===== src/rtl/mem_arbiter_if.sv =====
// rtl/mem_arbiter_if.sv - fetch, data and memory signal bundle for mem_arbiter
//
// Purpose: groups the fetch port, data port and single-port memory port of the
// arbiter so they travel as one interface.
// Modports:
//   slave  - the arbiter's view (takes requests and memory responses, drives
//            acks, read data and memory commands)
//   master - the environment's view (drives requests and memory responses)
// Signals:
//   if_req/if_addr/if_rdata/if_ack                 fetch read port
//   d_req/d_we/d_width/d_addr/d_wdata/
//   d_rdata/d_ack/d_err                            data load/store port
//   mem_req/mem_we/mem_addr/mem_wstrb/mem_wdata/
//   mem_rdata/mem_ready                            single-port memory

interface mem_arbiter_if;
  logic        if_req;
  logic [31:0] if_addr;
  logic [31:0] if_rdata;
  logic        if_ack;

  logic        d_req;
  logic        d_we;
  logic [2:0]  d_width;
  logic [31:0] d_addr;
  logic [31:0] d_wdata;
  logic [31:0] d_rdata;
  logic        d_ack;
  logic        d_err;

  logic        mem_req;
  logic        mem_we;
  logic [31:0] mem_addr;
  logic [3:0]  mem_wstrb;
  logic [31:0] mem_wdata;
  logic [31:0] mem_rdata;
  logic        mem_ready;

  modport slave (
    input  if_req, if_addr,
    output if_rdata, if_ack,
    input  d_req, d_we, d_width, d_addr, d_wdata,
    output d_rdata, d_ack, d_err,
    output mem_req, mem_we, mem_addr, mem_wstrb, mem_wdata,
    input  mem_rdata, mem_ready
  );

  modport master (
    output if_req, if_addr,
    input  if_rdata, if_ack,
    output d_req, d_we, d_width, d_addr, d_wdata,
    input  d_rdata, d_ack, d_err,
    input  mem_req, mem_we, mem_addr, mem_wstrb, mem_wdata,
    output mem_rdata, mem_ready
  );
endinterface


===== src/rtl/mem_arbiter.sv =====
// rtl/mem_arbiter.sv - fetch/data arbiter in front of a single-port memory
//
// Purpose: shares one memory port between an instruction fetch requester and a
// load/store requester. Data normally wins; a waiting fetch is forced through
// after STARVE_LIMIT consecutive data grants. Misaligned or invalid-width data
// accesses are rejected without touching memory. Loads are lane-shifted and
// sign/zero-extended, stores get byte strobes and lane-replicated data.
// Ports:
//   clk    - sole clock, rising edge
//   reset  - asynchronous, active-low
//   bus    - mem_arbiter_if.slave (fetch port, data port, memory port)
// All outputs come straight from flops.

module mem_arbiter #(
  parameter int STARVE_LIMIT = 4
) (
  input  logic         clk,
  input  logic         reset,
  mem_arbiter_if.slave bus
);

  localparam int CNT_W = (STARVE_LIMIT < 1) ? 1 : $clog2(STARVE_LIMIT + 1);
  localparam logic [CNT_W-1:0] LIMIT = CNT_W'(STARVE_LIMIT);

  localparam logic [1:0] IDLE    = 2'd0;
  localparam logic [1:0] GRANT_I = 2'd1;
  localparam logic [1:0] GRANT_D = 2'd2;
  localparam logic [1:0] DONE    = 2'd3;

  localparam logic [2:0] F3_B  = 3'b000;
  localparam logic [2:0] F3_H  = 3'b001;
  localparam logic [2:0] F3_W  = 3'b010;
  localparam logic [2:0] F3_BU = 3'b100;
  localparam logic [2:0] F3_HU = 3'b101;

  logic [1:0]       state_q, state_d;
  logic [CNT_W-1:0] starve_cnt_q, starve_cnt_d;
  logic             mem_req_q, mem_req_d;
  logic             mem_we_q, mem_we_d;
  logic [31:0]      mem_addr_q, mem_addr_d;
  logic [3:0]       mem_wstrb_q, mem_wstrb_d;
  logic [31:0]      mem_wdata_q, mem_wdata_d;
  logic [2:0]       width_q, width_d;
  logic [1:0]       off_q, off_d;
  logic             if_ack_q, if_ack_d;
  logic [31:0]      if_rdata_q, if_rdata_d;
  logic             d_ack_q, d_ack_d;
  logic             d_err_q, d_err_d;
  logic [31:0]      d_rdata_q, d_rdata_d;

  logic             d_bad;
  logic             starved;

  // Store strobes: width code bits [1:0] select B/H/W; BU/HU stores behave as B/H.
  function automatic logic [3:0] store_strb(input logic [2:0] f3, input logic [1:0] off);
    logic [3:0] s;
    s = 4'b1111;
    case (f3[1:0])
      2'b00:   s = 4'b0001 << off;
      2'b01:   s = 4'b0011 << off;
      default: s = 4'b1111;
    endcase
    return s;
  endfunction

  // Replicate right-aligned store data across every lane it could land in.
  function automatic logic [31:0] store_data(input logic [2:0] f3, input logic [31:0] wd);
    logic [31:0] r;
    r = wd;
    case (f3[1:0])
      2'b00:   r = {4{wd[7:0]}};
      2'b01:   r = {2{wd[15:0]}};
      default: r = wd;
    endcase
    return r;
  endfunction

  // Bring the addressed lane down to bit 0, then extend to 32 bits.
  function automatic logic [31:0] load_align(input logic [31:0] word, input logic [2:0] f3,
                                             input logic [1:0] off);
    logic [31:0] s;
    logic [31:0] r;
    s = word >> {off, 3'b000};
    r = '0;
    case (f3)
      F3_B:    r = {{24{s[7]}}, s[7:0]};
      F3_H:    r = {{16{s[15]}}, s[15:0]};
      F3_BU:   r = {24'h0, s[7:0]};
      F3_HU:   r = {16'h0, s[15:0]};
      F3_W:    r = s;
      default: r = '0;
    endcase
    return r;
  endfunction

  // Rejection rule: unknown width codes, odd halfwords, non-word-aligned words.
  always_comb begin
    d_bad = 1'b0;
    case (bus.d_width)
      F3_B, F3_BU: d_bad = 1'b0;
      F3_H, F3_HU: d_bad = bus.d_addr[0];
      F3_W:        d_bad = |bus.d_addr[1:0];
      default:     d_bad = 1'b1;
    endcase
  end

  always_comb begin
    state_d      = state_q;
    starve_cnt_d = starve_cnt_q;
    mem_req_d    = mem_req_q;
    mem_we_d     = mem_we_q;
    mem_addr_d   = mem_addr_q;
    mem_wstrb_d  = mem_wstrb_q;
    mem_wdata_d  = mem_wdata_q;
    width_d      = width_q;
    off_d        = off_q;
    if_ack_d     = 1'b0;
    if_rdata_d   = '0;
    d_ack_d      = 1'b0;
    d_err_d      = 1'b0;
    d_rdata_d    = '0;
    starved      = bus.if_req && (starve_cnt_q == LIMIT);

    case (state_q)
      IDLE: begin
        if (bus.d_req && !starved) begin
          // A rejected access still uses the arbitration slot, so it counts
          // against a waiting fetch just like a real data grant.
          if (!bus.if_req) begin
            starve_cnt_d = '0;
          end else if (starve_cnt_q != LIMIT) begin
            starve_cnt_d = starve_cnt_q + CNT_W'(1);
          end
          if (d_bad) begin
            state_d = DONE;
            d_ack_d = 1'b1;
            d_err_d = 1'b1;
          end else begin
            state_d     = GRANT_D;
            mem_req_d   = 1'b1;
            mem_we_d    = bus.d_we;
            mem_addr_d  = {bus.d_addr[31:2], 2'b00};
            mem_wstrb_d = bus.d_we ? store_strb(bus.d_width, bus.d_addr[1:0]) : 4'b0000;
            mem_wdata_d = bus.d_we ? store_data(bus.d_width, bus.d_wdata) : 32'h0;
            width_d     = bus.d_width;
            off_d       = bus.d_addr[1:0];
          end
        end else if (bus.if_req) begin
          state_d      = GRANT_I;
          starve_cnt_d = '0;
          mem_req_d    = 1'b1;
          mem_we_d     = 1'b0;
          mem_addr_d   = {bus.if_addr[31:2], 2'b00};
          mem_wstrb_d  = 4'b0000;
          mem_wdata_d  = 32'h0;
        end else begin
          starve_cnt_d = '0;
        end
      end

      GRANT_I, GRANT_D: begin
        // mem_req_q is always set here; the qualifier keeps a stray mem_ready
        // from ever being taken as a completion.
        if (bus.mem_ready && mem_req_q) begin
          state_d     = DONE;
          mem_req_d   = 1'b0;
          mem_we_d    = 1'b0;
          mem_addr_d  = 32'h0;
          mem_wstrb_d = 4'b0000;
          mem_wdata_d = 32'h0;
          if (state_q == GRANT_I) begin
            if_ack_d   = 1'b1;
            if_rdata_d = bus.mem_rdata;
          end else begin
            d_ack_d   = 1'b1;
            d_rdata_d = mem_we_q ? 32'h0 : load_align(bus.mem_rdata, width_q, off_q);
          end
        end
      end

      DONE: begin
        state_d = IDLE;
      end

      default: begin
        state_d = IDLE;
      end
    endcase
  end

  always_ff @(posedge clk or negedge reset) begin
    if (!reset) begin
      state_q      <= IDLE;
      starve_cnt_q <= '0;
      mem_req_q    <= 1'b0;
      mem_we_q     <= 1'b0;
      mem_addr_q   <= 32'h0;
      mem_wstrb_q  <= 4'b0000;
      mem_wdata_q  <= 32'h0;
      width_q      <= 3'b000;
      off_q        <= 2'b00;
      if_ack_q     <= 1'b0;
      if_rdata_q   <= 32'h0;
      d_ack_q      <= 1'b0;
      d_err_q      <= 1'b0;
      d_rdata_q    <= 32'h0;
    end else begin
      state_q      <= state_d;
      starve_cnt_q <= starve_cnt_d;
      mem_req_q    <= mem_req_d;
      mem_we_q     <= mem_we_d;
      mem_addr_q   <= mem_addr_d;
      mem_wstrb_q  <= mem_wstrb_d;
      mem_wdata_q  <= mem_wdata_d;
      width_q      <= width_d;
      off_q        <= off_d;
      if_ack_q     <= if_ack_d;
      if_rdata_q   <= if_rdata_d;
      d_ack_q      <= d_ack_d;
      d_err_q      <= d_err_d;
      d_rdata_q    <= d_rdata_d;
    end
  end

  assign bus.mem_req   = mem_req_q;
  assign bus.mem_we    = mem_we_q;
  assign bus.mem_addr  = mem_addr_q;
  assign bus.mem_wstrb = mem_wstrb_q;
  assign bus.mem_wdata = mem_wdata_q;
  assign bus.if_ack    = if_ack_q;
  assign bus.if_rdata  = if_rdata_q;
  assign bus.d_ack     = d_ack_q;
  assign bus.d_err     = d_err_q;
  assign bus.d_rdata   = d_rdata_q;

endmodule


===== src/flat_wrapper.sv =====
// flat-port wrapper written by rule: the top's interface ports become plain ports
module mem_arbiter_flat 
#(
  parameter int STARVE_LIMIT = 4
)
  (clk, reset, bus_if_req, bus_if_addr, bus_if_rdata, bus_if_ack, bus_d_req, bus_d_we, bus_d_width, bus_d_addr, bus_d_wdata, bus_d_rdata, bus_d_ack, bus_d_err, bus_mem_req, bus_mem_we, bus_mem_addr, bus_mem_wstrb, bus_mem_wdata, bus_mem_rdata, bus_mem_ready);
  mem_arbiter_if bus_i ();
  input  logic clk;
  input  logic reset;
  input wire logic [$bits(bus_i.if_req)-1:0] bus_if_req;
  input wire logic [$bits(bus_i.if_addr)-1:0] bus_if_addr;
  output wire logic [$bits(bus_i.if_rdata)-1:0] bus_if_rdata;
  output wire logic [$bits(bus_i.if_ack)-1:0] bus_if_ack;
  input wire logic [$bits(bus_i.d_req)-1:0] bus_d_req;
  input wire logic [$bits(bus_i.d_we)-1:0] bus_d_we;
  input wire logic [$bits(bus_i.d_width)-1:0] bus_d_width;
  input wire logic [$bits(bus_i.d_addr)-1:0] bus_d_addr;
  input wire logic [$bits(bus_i.d_wdata)-1:0] bus_d_wdata;
  output wire logic [$bits(bus_i.d_rdata)-1:0] bus_d_rdata;
  output wire logic [$bits(bus_i.d_ack)-1:0] bus_d_ack;
  output wire logic [$bits(bus_i.d_err)-1:0] bus_d_err;
  output wire logic [$bits(bus_i.mem_req)-1:0] bus_mem_req;
  output wire logic [$bits(bus_i.mem_we)-1:0] bus_mem_we;
  output wire logic [$bits(bus_i.mem_addr)-1:0] bus_mem_addr;
  output wire logic [$bits(bus_i.mem_wstrb)-1:0] bus_mem_wstrb;
  output wire logic [$bits(bus_i.mem_wdata)-1:0] bus_mem_wdata;
  input wire logic [$bits(bus_i.mem_rdata)-1:0] bus_mem_rdata;
  input wire logic [$bits(bus_i.mem_ready)-1:0] bus_mem_ready;
  assign bus_i.if_req = bus_if_req;
  assign bus_i.if_addr = bus_if_addr;
  assign bus_if_rdata = bus_i.if_rdata;
  assign bus_if_ack = bus_i.if_ack;
  assign bus_i.d_req = bus_d_req;
  assign bus_i.d_we = bus_d_we;
  assign bus_i.d_width = bus_d_width;
  assign bus_i.d_addr = bus_d_addr;
  assign bus_i.d_wdata = bus_d_wdata;
  assign bus_d_rdata = bus_i.d_rdata;
  assign bus_d_ack = bus_i.d_ack;
  assign bus_d_err = bus_i.d_err;
  assign bus_mem_req = bus_i.mem_req;
  assign bus_mem_we = bus_i.mem_we;
  assign bus_mem_addr = bus_i.mem_addr;
  assign bus_mem_wstrb = bus_i.mem_wstrb;
  assign bus_mem_wdata = bus_i.mem_wdata;
  assign bus_i.mem_rdata = bus_mem_rdata;
  assign bus_i.mem_ready = bus_mem_ready;
  mem_arbiter #(.STARVE_LIMIT(STARVE_LIMIT)) u_core (.clk(clk), .reset(reset), .bus(bus_i));
endmodule

===== config.mk =====
export PLATFORM = asap7
export DESIGN_NAME = mem_arbiter_flat
export DESIGN_NICKNAME = d
export VERILOG_FILES = /design/src/rtl/mem_arbiter_if.sv /design/src/rtl/mem_arbiter.sv /design/src/flat_wrapper.sv
export SDC_FILE = /design/constraint.sdc
export NUM_CORES = 1
export LEC_CHECK = 0
export ABC_AREA = 1
export BUFFER_PORTS_ARGS = -buffer_cell BUFx4_ASAP7_75t_R
export CAP_MARGIN = 15
export CORE_ASPECT_RATIO = 1.4
export CORE_MARGIN = 1
export CORE_UTILIZATION = 40
export CORNER = WC
export DETAILED_ROUTE_END_ITERATION = 16
export GPL_TIMING_DRIVEN = 0
export HOLD_SLACK_MARGIN = 5.0
export PLACE_DENSITY = 0.67
export SYNTH_ARGS = -nofsm -noshare
export SYNTH_HDL_FRONTEND = slang
export SYNTH_SLANG_ARGS = --single-unit

===== constraint.sdc =====
# times in ps, capacitances in fF
create_clock -name clk -period 395 [get_ports clk]
set_clock_uncertainty 10 [all_clocks]
set_input_delay 39.5 -clock clk [delete_from_list [all_inputs] [get_ports clk]]
set_output_delay 39.5 -clock clk [all_outputs]
set_load 5 [all_outputs]

-- Yosys cells after proc, flatten, opt, wreduce, memory -nomap -nowiden
Cells that the tools add are included.
- output and inout bits: 137
- input bits: 137
- register bits after elaboration: 147
- equality and inequality tests: 18
- muxes and demuxes: 53
- shifts and indexed selects: 3
- add/sub/neg operators: 1
- reductions and logical operators: 17
- bitwise logic cells: 1
- operators by type and width (operator ; count):
    2-to-1 mux 32 bit ; 15
    case mux 32 bit (2 select lines) ; 3
    case mux 32 bit (5 select lines) ; 1
    right shift 32 x 5 -> 32 bit ; 1
    2-to-1 mux 4 bit ; 5
    2-to-1 mux 1 bit ; 16
    case mux 4 bit (2 select lines) ; 2
    equality test 3 bit (second input constant) ; 5
    2-to-1 mux 3 bit ; 3
    != test 3 bit (second input constant) ; 3
    OR reduction 2 bit ; 4
    equality test 3 x 1 -> 1 bit (second input constant) ; 2
    equality test 3 x 2 -> 1 bit (second input constant) ; 2
    logical NOT 3 bit ; 2
    2-to-1 mux 2 bit ; 3
    case mux 1 bit (2 select lines) ; 3
    case mux 2 bit (3 select lines) ; 1
    equality test 2 x 1 -> 1 bit (second input constant) ; 2
    equality test 2 bit (second input constant) ; 2
    logical NOT 2 bit ; 2
    AND reduction 2 bit ; 2
    AND reduction 4 bit ; 1
    << shifter 1 x 2 -> 4 bit (first input constant) ; 1
    << shifter 2 x 2 -> 4 bit (first input constant) ; 1
    other kinds (9) ; 11

-- Longest topological paths before layout
Gate-level depths: netlist (run 1).
- word-level depth: 6
- depth in mapped cells: 11
- depth with buffers taken out: 8

-- Least setup slack after synthesis (run 1)
Ideal clock, no wire load.
- kind: flip-flop to flip-flop
- start point: reg u_core.mem_req_q (netlist: u_core.bus.mem_req)
- end point: reg u_core.d_rdata_q[11] (netlist: u_core.bus.d_rdata[11])
- cell stages (with the launch flop): 8
- slack: -50.3 ps
- required time: 346.9 ps
- setup time: 38.1 ps
- data arrival time: 397.2 ps
- path through: DFFASRHQNx1 -> INVx2 -> NAND2x1 -> OR3x1 -> NOR3x1 -> INVx1 -> BUFx3 -> AOI21x1
- cells in the longest elaborated chain, start to end: 3
- ends and longest elaborated chain (what ; line ; text):
    from (decl) ; mem_arbiter.sv:38 ; logic mem_req_q, mem_req_d;
    from (signal assigned) ; mem_arbiter.sv:210 ; mem_req_q <= mem_req_d;
    logical AND 1 bit ; mem_arbiter.sv:164 ; if (bus.mem_ready && mem_req_q) begin
    2-to-1 mux 32 bit ; mem_arbiter.sv:164 ;
    2-to-1 mux 32 bit ; mem_arbiter.sv:124 ; case (state_q)
    via u_core.d_rdata_d[11] ; mem_arbiter.sv:49 ; logic [31:0] d_rdata_q, d_rdata_d;
    to (signal assigned) ; mem_arbiter.sv:221 ; d_rdata_q <= d_rdata_d;
    to (decl) ; mem_arbiter.sv:49 ;
The timed path passes the listed nets, and every way through them passes these cells.
A chain may end at the register's enable or synchronous reset.

-- Final worst setup path (run 1)
- start point: reg u_core.starve_cnt_q[2]
- end point: reg u_core.mem_addr_q[17] (netlist: u_core.bus.mem_addr[17])
- cells in the longest elaborated chain, start to end: 6
- ends and longest elaborated chain (what ; line ; text):
    from (decl) ; mem_arbiter.sv:37 ; logic [CNT_W-1:0] starve_cnt_q, starve_cnt_d;
    from (signal assigned) ; mem_arbiter.sv:209 ; starve_cnt_q <= starve_cnt_d;
    equality test 3 bit * ; mem_arbiter.sv:122 ; starved = bus.if_req && (starve_cnt_q == LIMIT);
    logical AND 1 bit * ; mem_arbiter.sv:122 ;
    logical NOT 1 bit * ; mem_arbiter.sv:126 ; if (bus.d_req && !starved) begin
    logical AND 1 bit * ; mem_arbiter.sv:126 ;
    != test 3 bit (no source line), or another cell as far along ; - ;
    AND reduction 4 bit (no source line) or case mux 32 bit (2 select lines) (tied branches) ; - ;
    to (signal assigned) ; mem_arbiter.sv:212 ; mem_addr_q <= mem_addr_d;
    to (decl) ; mem_arbiter.sv:40 ; logic [31:0] mem_addr_q, mem_addr_d;
Every way passes the cells marked *; elsewhere a longest branch is shown, timed or not.

==> results of run 1 <==
registers in the layout, indices dropped and copies added (netlist names):
name	count
u_core.bus.d_rdata	32
u_core.bus.if_rdata	32
u_core.bus.mem_wdata	32
u_core.bus.mem_addr	30
u_core.bus.mem_wstrb	4
u_core.starve_cnt_q	3
u_core.width_q	3
u_core.off_q	2
u_core.state_q	2
u_core.bus.d_ack	1
u_core.bus.d_err	1
u_core.bus.if_ack	1
u_core.bus.mem_req	1
u_core.bus.mem_we	1
synthesized netlist by cell type (6+ instances only):
| cell type | count |
|---|---|
| BUFx6f | 6 |
| INVx1 | 176 |
| NOR2x1 | 100 |
| DFFASRHQNx1 | 145 |
| NAND3x1 | 68 |
| NAND2x1 | 158 |
| BUFx2 | 42 |
| AND2x2 | 40 |
| AND4x1 | 7 |
| OAI21x1 | 86 |
| AO21x1 | 17 |
| AOI21x1 | 70 |
| BUFx3 | 18 |
| AND3x1 | 20 |
| OA21x2 | 42 |
worst min-delay path, delay by kind of cell:
family,cells,cell delay (ps)
buf+inv,3,89
simple gates,1,28
where the power goes:
group / total (W) / switching [W] / internal (W)
clock: 0.000418 / 0.000167 / 0.000250
sequential: 0.000405 / 0.0000297 / 0.000375
combinational: 0.00161 / 0.000895 / 0.000709
worst max path at each step:
stage                           start                       end  slack (ps)  cells after the start
6_report       u_core.starve_cnt_q[2]   u_core.bus.mem_addr[17]         -44                     10
5_1_grt        u_core.starve_cnt_q[2]   u_core.bus.mem_wdata[2]         -57                     10
4_1_cts        u_core.starve_cnt_q[0]   u_core.bus.mem_addr[13]         -37                      9
3_5_place_dp   u_core.starve_cnt_q[2]  u_core.bus.mem_wdata[10]         -81                      8
3_3_place_gp   u_core.starve_cnt_q[2]  u_core.bus.mem_wdata[16]         -74                      8
2_1_floorplan  u_core.starve_cnt_q[2]         u_core.bus.mem_we         -28                     10
cells by family after synthesis:
logic type                count (synthesis)  synth area share [%]
DFF                                     145                  40.7
xor gates and xnor gates                  3                 0.356
buffers and inverters                   252                  10.7
AOI/OAI and AO/OA                       221                  18.3
and+or+nand+nor                         400                  29.9
other                                     2                0.0647
final cells by class:
| cell class | instances | area [sq um] | area share [%] |
|---|---|---|---|
| tie cells | 147 | 6.43 | 3.16 |
| plain buffers | 72 | 9.56 | 4.70 |
| flip-flops and latches | 145 | 55.0 | 27.0 |
| clock inverters | 14 | 1.52 | 0.745 |
| well taps | 160 | 4.67 | 2.29 |
| multi-input cells | 624 | 66.7 | 32.8 |
| repair buffers | 474 | 46.0 | 22.6 |
| inverters | 180 | 8.19 | 4.03 |
| clock buffers | 18 | 5.51 | 2.71 |
layout by cell type (no fill, tap or decap), types with 2 or more instances in the layout:
cell / netlist / routed
DFFASRHQNx1: 145 / 145
BUFx2: 42 / 197
INVx3: 0 / 6
AND4x1: 7 / 7
NOR2x1: 100 / 97
INVx4: 1 / 4
AND3x1: 20 / 19
BUFx6f: 6 / 27
BUFx24: 0 / 2
NAND2x2: 2 / 3
OAI22x1: 2 / 2
BUFx4f: 3 / 11
OA211x2: 3 / 3
XOR2x2: 2 / 2
BUFx16f: 0 / 16
OAI21x1: 86 / 86
NOR2x2: 2 / 5
AOI21x1: 70 / 70
OA21x2: 42 / 42
BUFx3: 18 / 18
BUFx12f: 2 / 24
AO21x1: 17 / 17
INVx5: 1 / 6
TIEHIx1: 1 / 145
BUFx4: 0 / 267
TIELOx1: 1 / 2
NAND2x1: 158 / 157
AND2x4: 0 / 3
NAND3x2: 0 / 4
NAND3x1: 68 / 64
INVx1: 176 / 172
AND2x2: 40 / 37
INVx2: 2 / 3
per-stage QoR:
| step | power, W | TNS, ps |
|---|---|---|
| CTS | 0.00235 | -2335 |
| floorplan | 0.00141 | -1720 |
| finish | 0.00243 | -2847 |
| global placement | 0.00169 | -5597 |
| detailed placement | 0.00169 | -6167 |
| global route | 0.00251 | -3755 |
per-layer routing:
layer  wire, um  share of wire, %
M6            0                 0
M4          349               9.4
M3         2020                54
M5          164               4.4
M7            0                 0
M2         1190                32
timing repair:
item | in CTS | in global routing
setup buffers | 29 | 12
endpoints found under the setup margin | 103 | 138
hold buffers | 151 | 0
cloned | 9 | 3
endpoints found under the hold margin | 183 | 0
pin swaps | 13 | 54
==> impl_metrics.yaml, run 1 <==
outcome:
  outcome: "finished, violations left"
  violations: "setup timing"
cells_and_area:
  nFillCells: 1689
  n_antenna_cell: 0
  design_area_sq_um: 204
  final_cell_count_no_fill: 1834
  layout-drive-gt1-share_pct: 41.2
  syn2layout_area_growth_pct: 50.6
  final_util_pct: 60.8
  finalNetCount: 1798
setup_path:
  crit_family: "buffers and inverters"
  critPathArrivalTime_ps: 508
  worstSetupPathType: "register to register"
  critPathSlowestCell: "DFFASRHQNx1"
  reg2reg_setup_slack_ps: -44
  r2r-start: "u_core.starve_cnt_q[2]"
  path_cells: "INVx2, NAND2x1, OAI21x1, BUFx3, AOI21x1, NAND2x2, BUFx6f, BUFx6f, OAI21x1, NAND2x1"
  critPathLaunchType: "register"
  r2r-end: "u_core.bus.mem_addr[17]"
  r2r.worst_path.cells: 10
  cp_max_fo: 5
  required_ps: 463
  worst-path-buf-inv: 4
  crit_path_max_incr_delay_ps: 99
  worst_setup_path_end_kind: "register"
yosys:
  yosysSeqAreaShare_pct: 40.7
  synthFlopType: "DFFASRHQNx1"
  synth-async-reset-ratio_pct: 100
  yosys.area.top_type: "DFFASRHQNx1"
  netlist_instances: 1023
  synth.top_cell.area_share_pct: 40.7
  synth_area_leaders: "DFFASRHQNx1 (41%), NAND2x1 (10%), NAND3x1 (8.1%)"
  ys_warn_count: 1
  ys_ff_latch: 145
  avgSynthCellArea_sq_um: 0.132
  synth_area_sq_um: 135
  ys_types: 33
timing:
  max_slew.worst_pin.slew_ps: 130
  hold-worst-slack_ps: 8.64
  min_period_ps: 439
  hold_violations: 0
  fin_crit_sh_pct: 111
  max_freq_mhz: 2280
  relSlewSlack_pct: 59.3
  postLayoutSetupSlackWorst_ps: -44.4
  final-setup-viol-count: 74
  rsz0062_at_grt: "true"
  slew_viol_final: 0
floorplanning:
  core_area_sq_um: 335
  io_pins: 274
  die_h_um: 23.8
  chipWidth_um: 17.5
  start_util_pct: 40.4
  dieArea_sq_um: 417
  num_rows: 80
route:
  dr_total_vias: 11000
  drtIter0Drc: 208
  wire_per_inst_um: 2.03
  first_pass_iters: 4
  wirelength_um: 3730
  via_per_inst: 5.98
  drc: 0
  ant_nets: 0
grt:
  grt_util_m4_pct: 3.61
  grt-busiest-layer: "M3"
  gr-usage-m3_pct: 24.8
  grt_start_max_net_pins: 55
  grt-ovfl-total: 0
  grt_pass1_vias: 10700
  grt_usage_pct: 10.9
  use_m2_pct: 21.1
  grt_pass1_wl_um: 5710
flow_run:
  cap_viol_max_count: 0
cts:
  insertion_delay_ps: 114
  htreeDepth: 4
  cts_sinks: 145
  root_buffer: "BUFx8"
  cts_tree: "built"
  clk_pin_slew_worst_paths_ps: 20
  clock_path_buffers: 2
  cts_inserted_buffers: 17
power_and_ir_drop:
  p_per_area_nw_per_um2: 11900
  power.leakage_nw: 2510
  vdd_drop_max_mv: 5.23
place:
  post-place-ws_ps: -81.1
  gp_congestion: 0.578
  placed_cells: 1598
  dp_hpwl_um: 2770
  port_buffers: 268
  placed_area_sq_um: 176
min_path:
  holdCritStartpoint: "bus_mem_rdata[2]"
  hp-class: "input port to register"
  hold-path-endpoint: "u_core.bus.if_rdata[2]"
  min_path_cells: 4
Note: power is estimated with default switching activity, not from simulation.
==> run 2: changes to the inputs <==
- CTS_BUF_LIST: unset -> BUFx4_ASAP7_75t_R
- PLACE_DENSITY: 0.67 -> unset
- clock period: 395 -> 440 ps (I/O delays scaled with it)
==> run 2 against run 1 <==
The run now ends clean; power decreased by 24%; worst setup slack improved by 51 ps; sequential share of layout area grew 0.67 points; hold slack improved by 5.7 ps; critical path depth is the same; wire length is 2.8% lower; design area decreased by 2.4%; critical endpoint is now u_core.bus.mem_wdata[3].
==> impl_metrics.yaml, run 2 (synthesis gave the netlist of run 1 again) <==
grt:
  grt_pass1_wl_um: 5580
  grt-ovfl-total: 0
  grt_start_max_net_pins: 68
  grt_pass1_vias: 10500
  grt_usage_pct: 10.7
timing:
  min_period_ps: 434
  final-setup-viol-count: 0
  rsz0062_at_grt: "true"
  fin_crit_sh_pct: 98.6
  relSlewSlack_pct: 56.7
  hold_violations: 0
  slew_viol_final: 0
  max_slew.worst_pin.slew_ps: 138
  max_freq_mhz: 2310
  postLayoutSetupSlackWorst_ps: 6.26
cts:
  clock_path_buffers: 2
  htreeDepth: 4
  cts_sinks: 145
  root_buffer: "BUFx4"
  cts_tree: "built"
  cts_inserted_buffers: 17
  insertion_delay_ps: 116
  clk_pin_slew_worst_paths_ps: 42
flow_run:
  cap_viol_max_count: 0
power_and_ir_drop:
  vdd_drop_max_mv: 3.95
  p_int_w: 0.000915
  sequentialPowerShare_pct: 19.5
  switching_share_pct: 50.2
  finalPower_w: 0.00184
  p_sw_w: 0.000926
  p_per_area_nw_per_um2: 9280
  pwr-share-comb_pct: 70.0
  p_clk_share_pct: 10.5
  power.leakage_nw: 2350
route:
  drtIter0Drc: 176
  first_pass_iters: 4
  drc: 0
  via_per_inst: 5.78
  dr_total_vias: 10700
  wire_per_inst_um: 1.96
  ant_nets: 0
  wirelength_um: 3630
place:
  placed_cells: 1598
  post-place-ws_ps: -49.8
  port_buffers: 268
  dp_hpwl_um: 2770
  gp_congestion: 0.580
  placed_area_sq_um: 175
min_path:
  hp-class: "input port to register"
cells_and_area:
  final_cell_mix: "BUFx4 (284), BUFx2 (224), INVx1 (174)"
  design_area_sq_um: 199
  syn2layout_area_growth_pct: 46.9
  final_common_cell: "BUFx4"
  final_util_pct: 59.3
  finalNetCount: 1810
  layout-drive-gt1-share_pct: 41.7
  n_antenna_cell: 0
  final_cell_count_no_fill: 1846
setup_path:
  required_ps: 540
  crit_path_max_incr_delay_ps: 101
  worst-path-buf-inv: 5
  critPathSlowestCell: "DFFASRHQNx1"
  cp_max_fo: 6
  critPathLaunchType: "register"
  worst_setup_path_end_kind: "register"
  path_cells: "INVx1, NAND2x1, OAI21x1, BUFx3, AOI211x1, BUFx3, BUFx12f, BUFx6f, NAND3x1, NAND2x1"
  critPathArrivalTime_ps: 534
  worstSetupPathType: "register to register"
  crit_family: "buffers and inverters"
floorplanning:
  dieArea_sq_um: 417
  start_util_pct: 40.4
  core_area_sq_um: 335
  io_pins: 274
  die_h_um: 23.8
  num_rows: 80
  chipWidth_um: 17.5
outcome:
  outcome: "completed"
[run 2: cell type report]
type                       count  area, sq um
tap                          160         4.67
buffer                        71         8.54
clock buffer                  17         1.74
sequential                   145         55.0
multi-input combinational    624         67.4
timing repair buffer         487         44.8
clock inverter                15         1.98
inverter                     180         8.11
tie                          147         6.43
fill                        1866          136
[run 2: final timing paths]
path | start | to | slack, ps | cells past startpoint
min in group asynchronous | reset | u_core.bus.d_rdata[27] | 33 | 6
max in group asynchronous | reset | u_core.bus.d_rdata[1] | 244 | 7
min reg2reg | u_core.bus.mem_addr[2] | u_core.bus.mem_addr[2] | 85 | 3
min | bus_d_wdata[5] | u_core.bus.mem_wdata[5] | 14 | 5
max | u_core.starve_cnt_q[2] | u_core.bus.mem_wdata[3] | 6 | 10
max reg2reg | u_core.starve_cnt_q[2] | u_core.bus.mem_wdata[3] | 6 | 10
[run 2: power by group through the flow]
stage	registers, W	logic [W]	clock network, W
3_3_place_gp	0.000368	0.00112	0
2_1_floorplan	0.000365	0.000873	0
3_5_place_dp	0.000368	0.00113	0
5_1_grt	0.000363	0.00135	0.000208
4_1_cts	0.000360	0.00123	0.000198
6_report	0.000360	0.00129	0.000194
[run 2: what timing repair did]
action / 4_1_cts / 5_1_grt
hold endpoints to repair: 254 / 16
pin swaps: 6 / 9
gates cloned: 1 / 2
hold buffers: 169 / 16
setup endpoints to repair: 96 / 92
setup buffers: 10 / 19
[run 2: tightest hold or removal path, cell delays in order]
cell,delay [ps]
BUFx2,23
BUFx4,39
AND3x1,28
NAND3x1,23
NAND2x1,12
[run 2: stage by stage]
stage                     TNS [ps]  hold WS, ps
final                            0         14.4
after global routing          -394         5.18
after CTS                        0         5.35
after detailed placement     -3291         47.9
after global placement       -2849         82.6
after floorplan                  0         5.75
[run 2: per-layer routing]
layer | wire length (um) | up-vias | GRT usage [%]
M4 | 314 | 139 | 3.67
M3 | 1910 | 516 | 23.3
M6 | 0 | 0 | 0
M2 | 1230 | 5723 | 21.2
M5 | 175 | 0 | 3.83
M1 | - | 4299 | -
M7 | 0 | - | 0
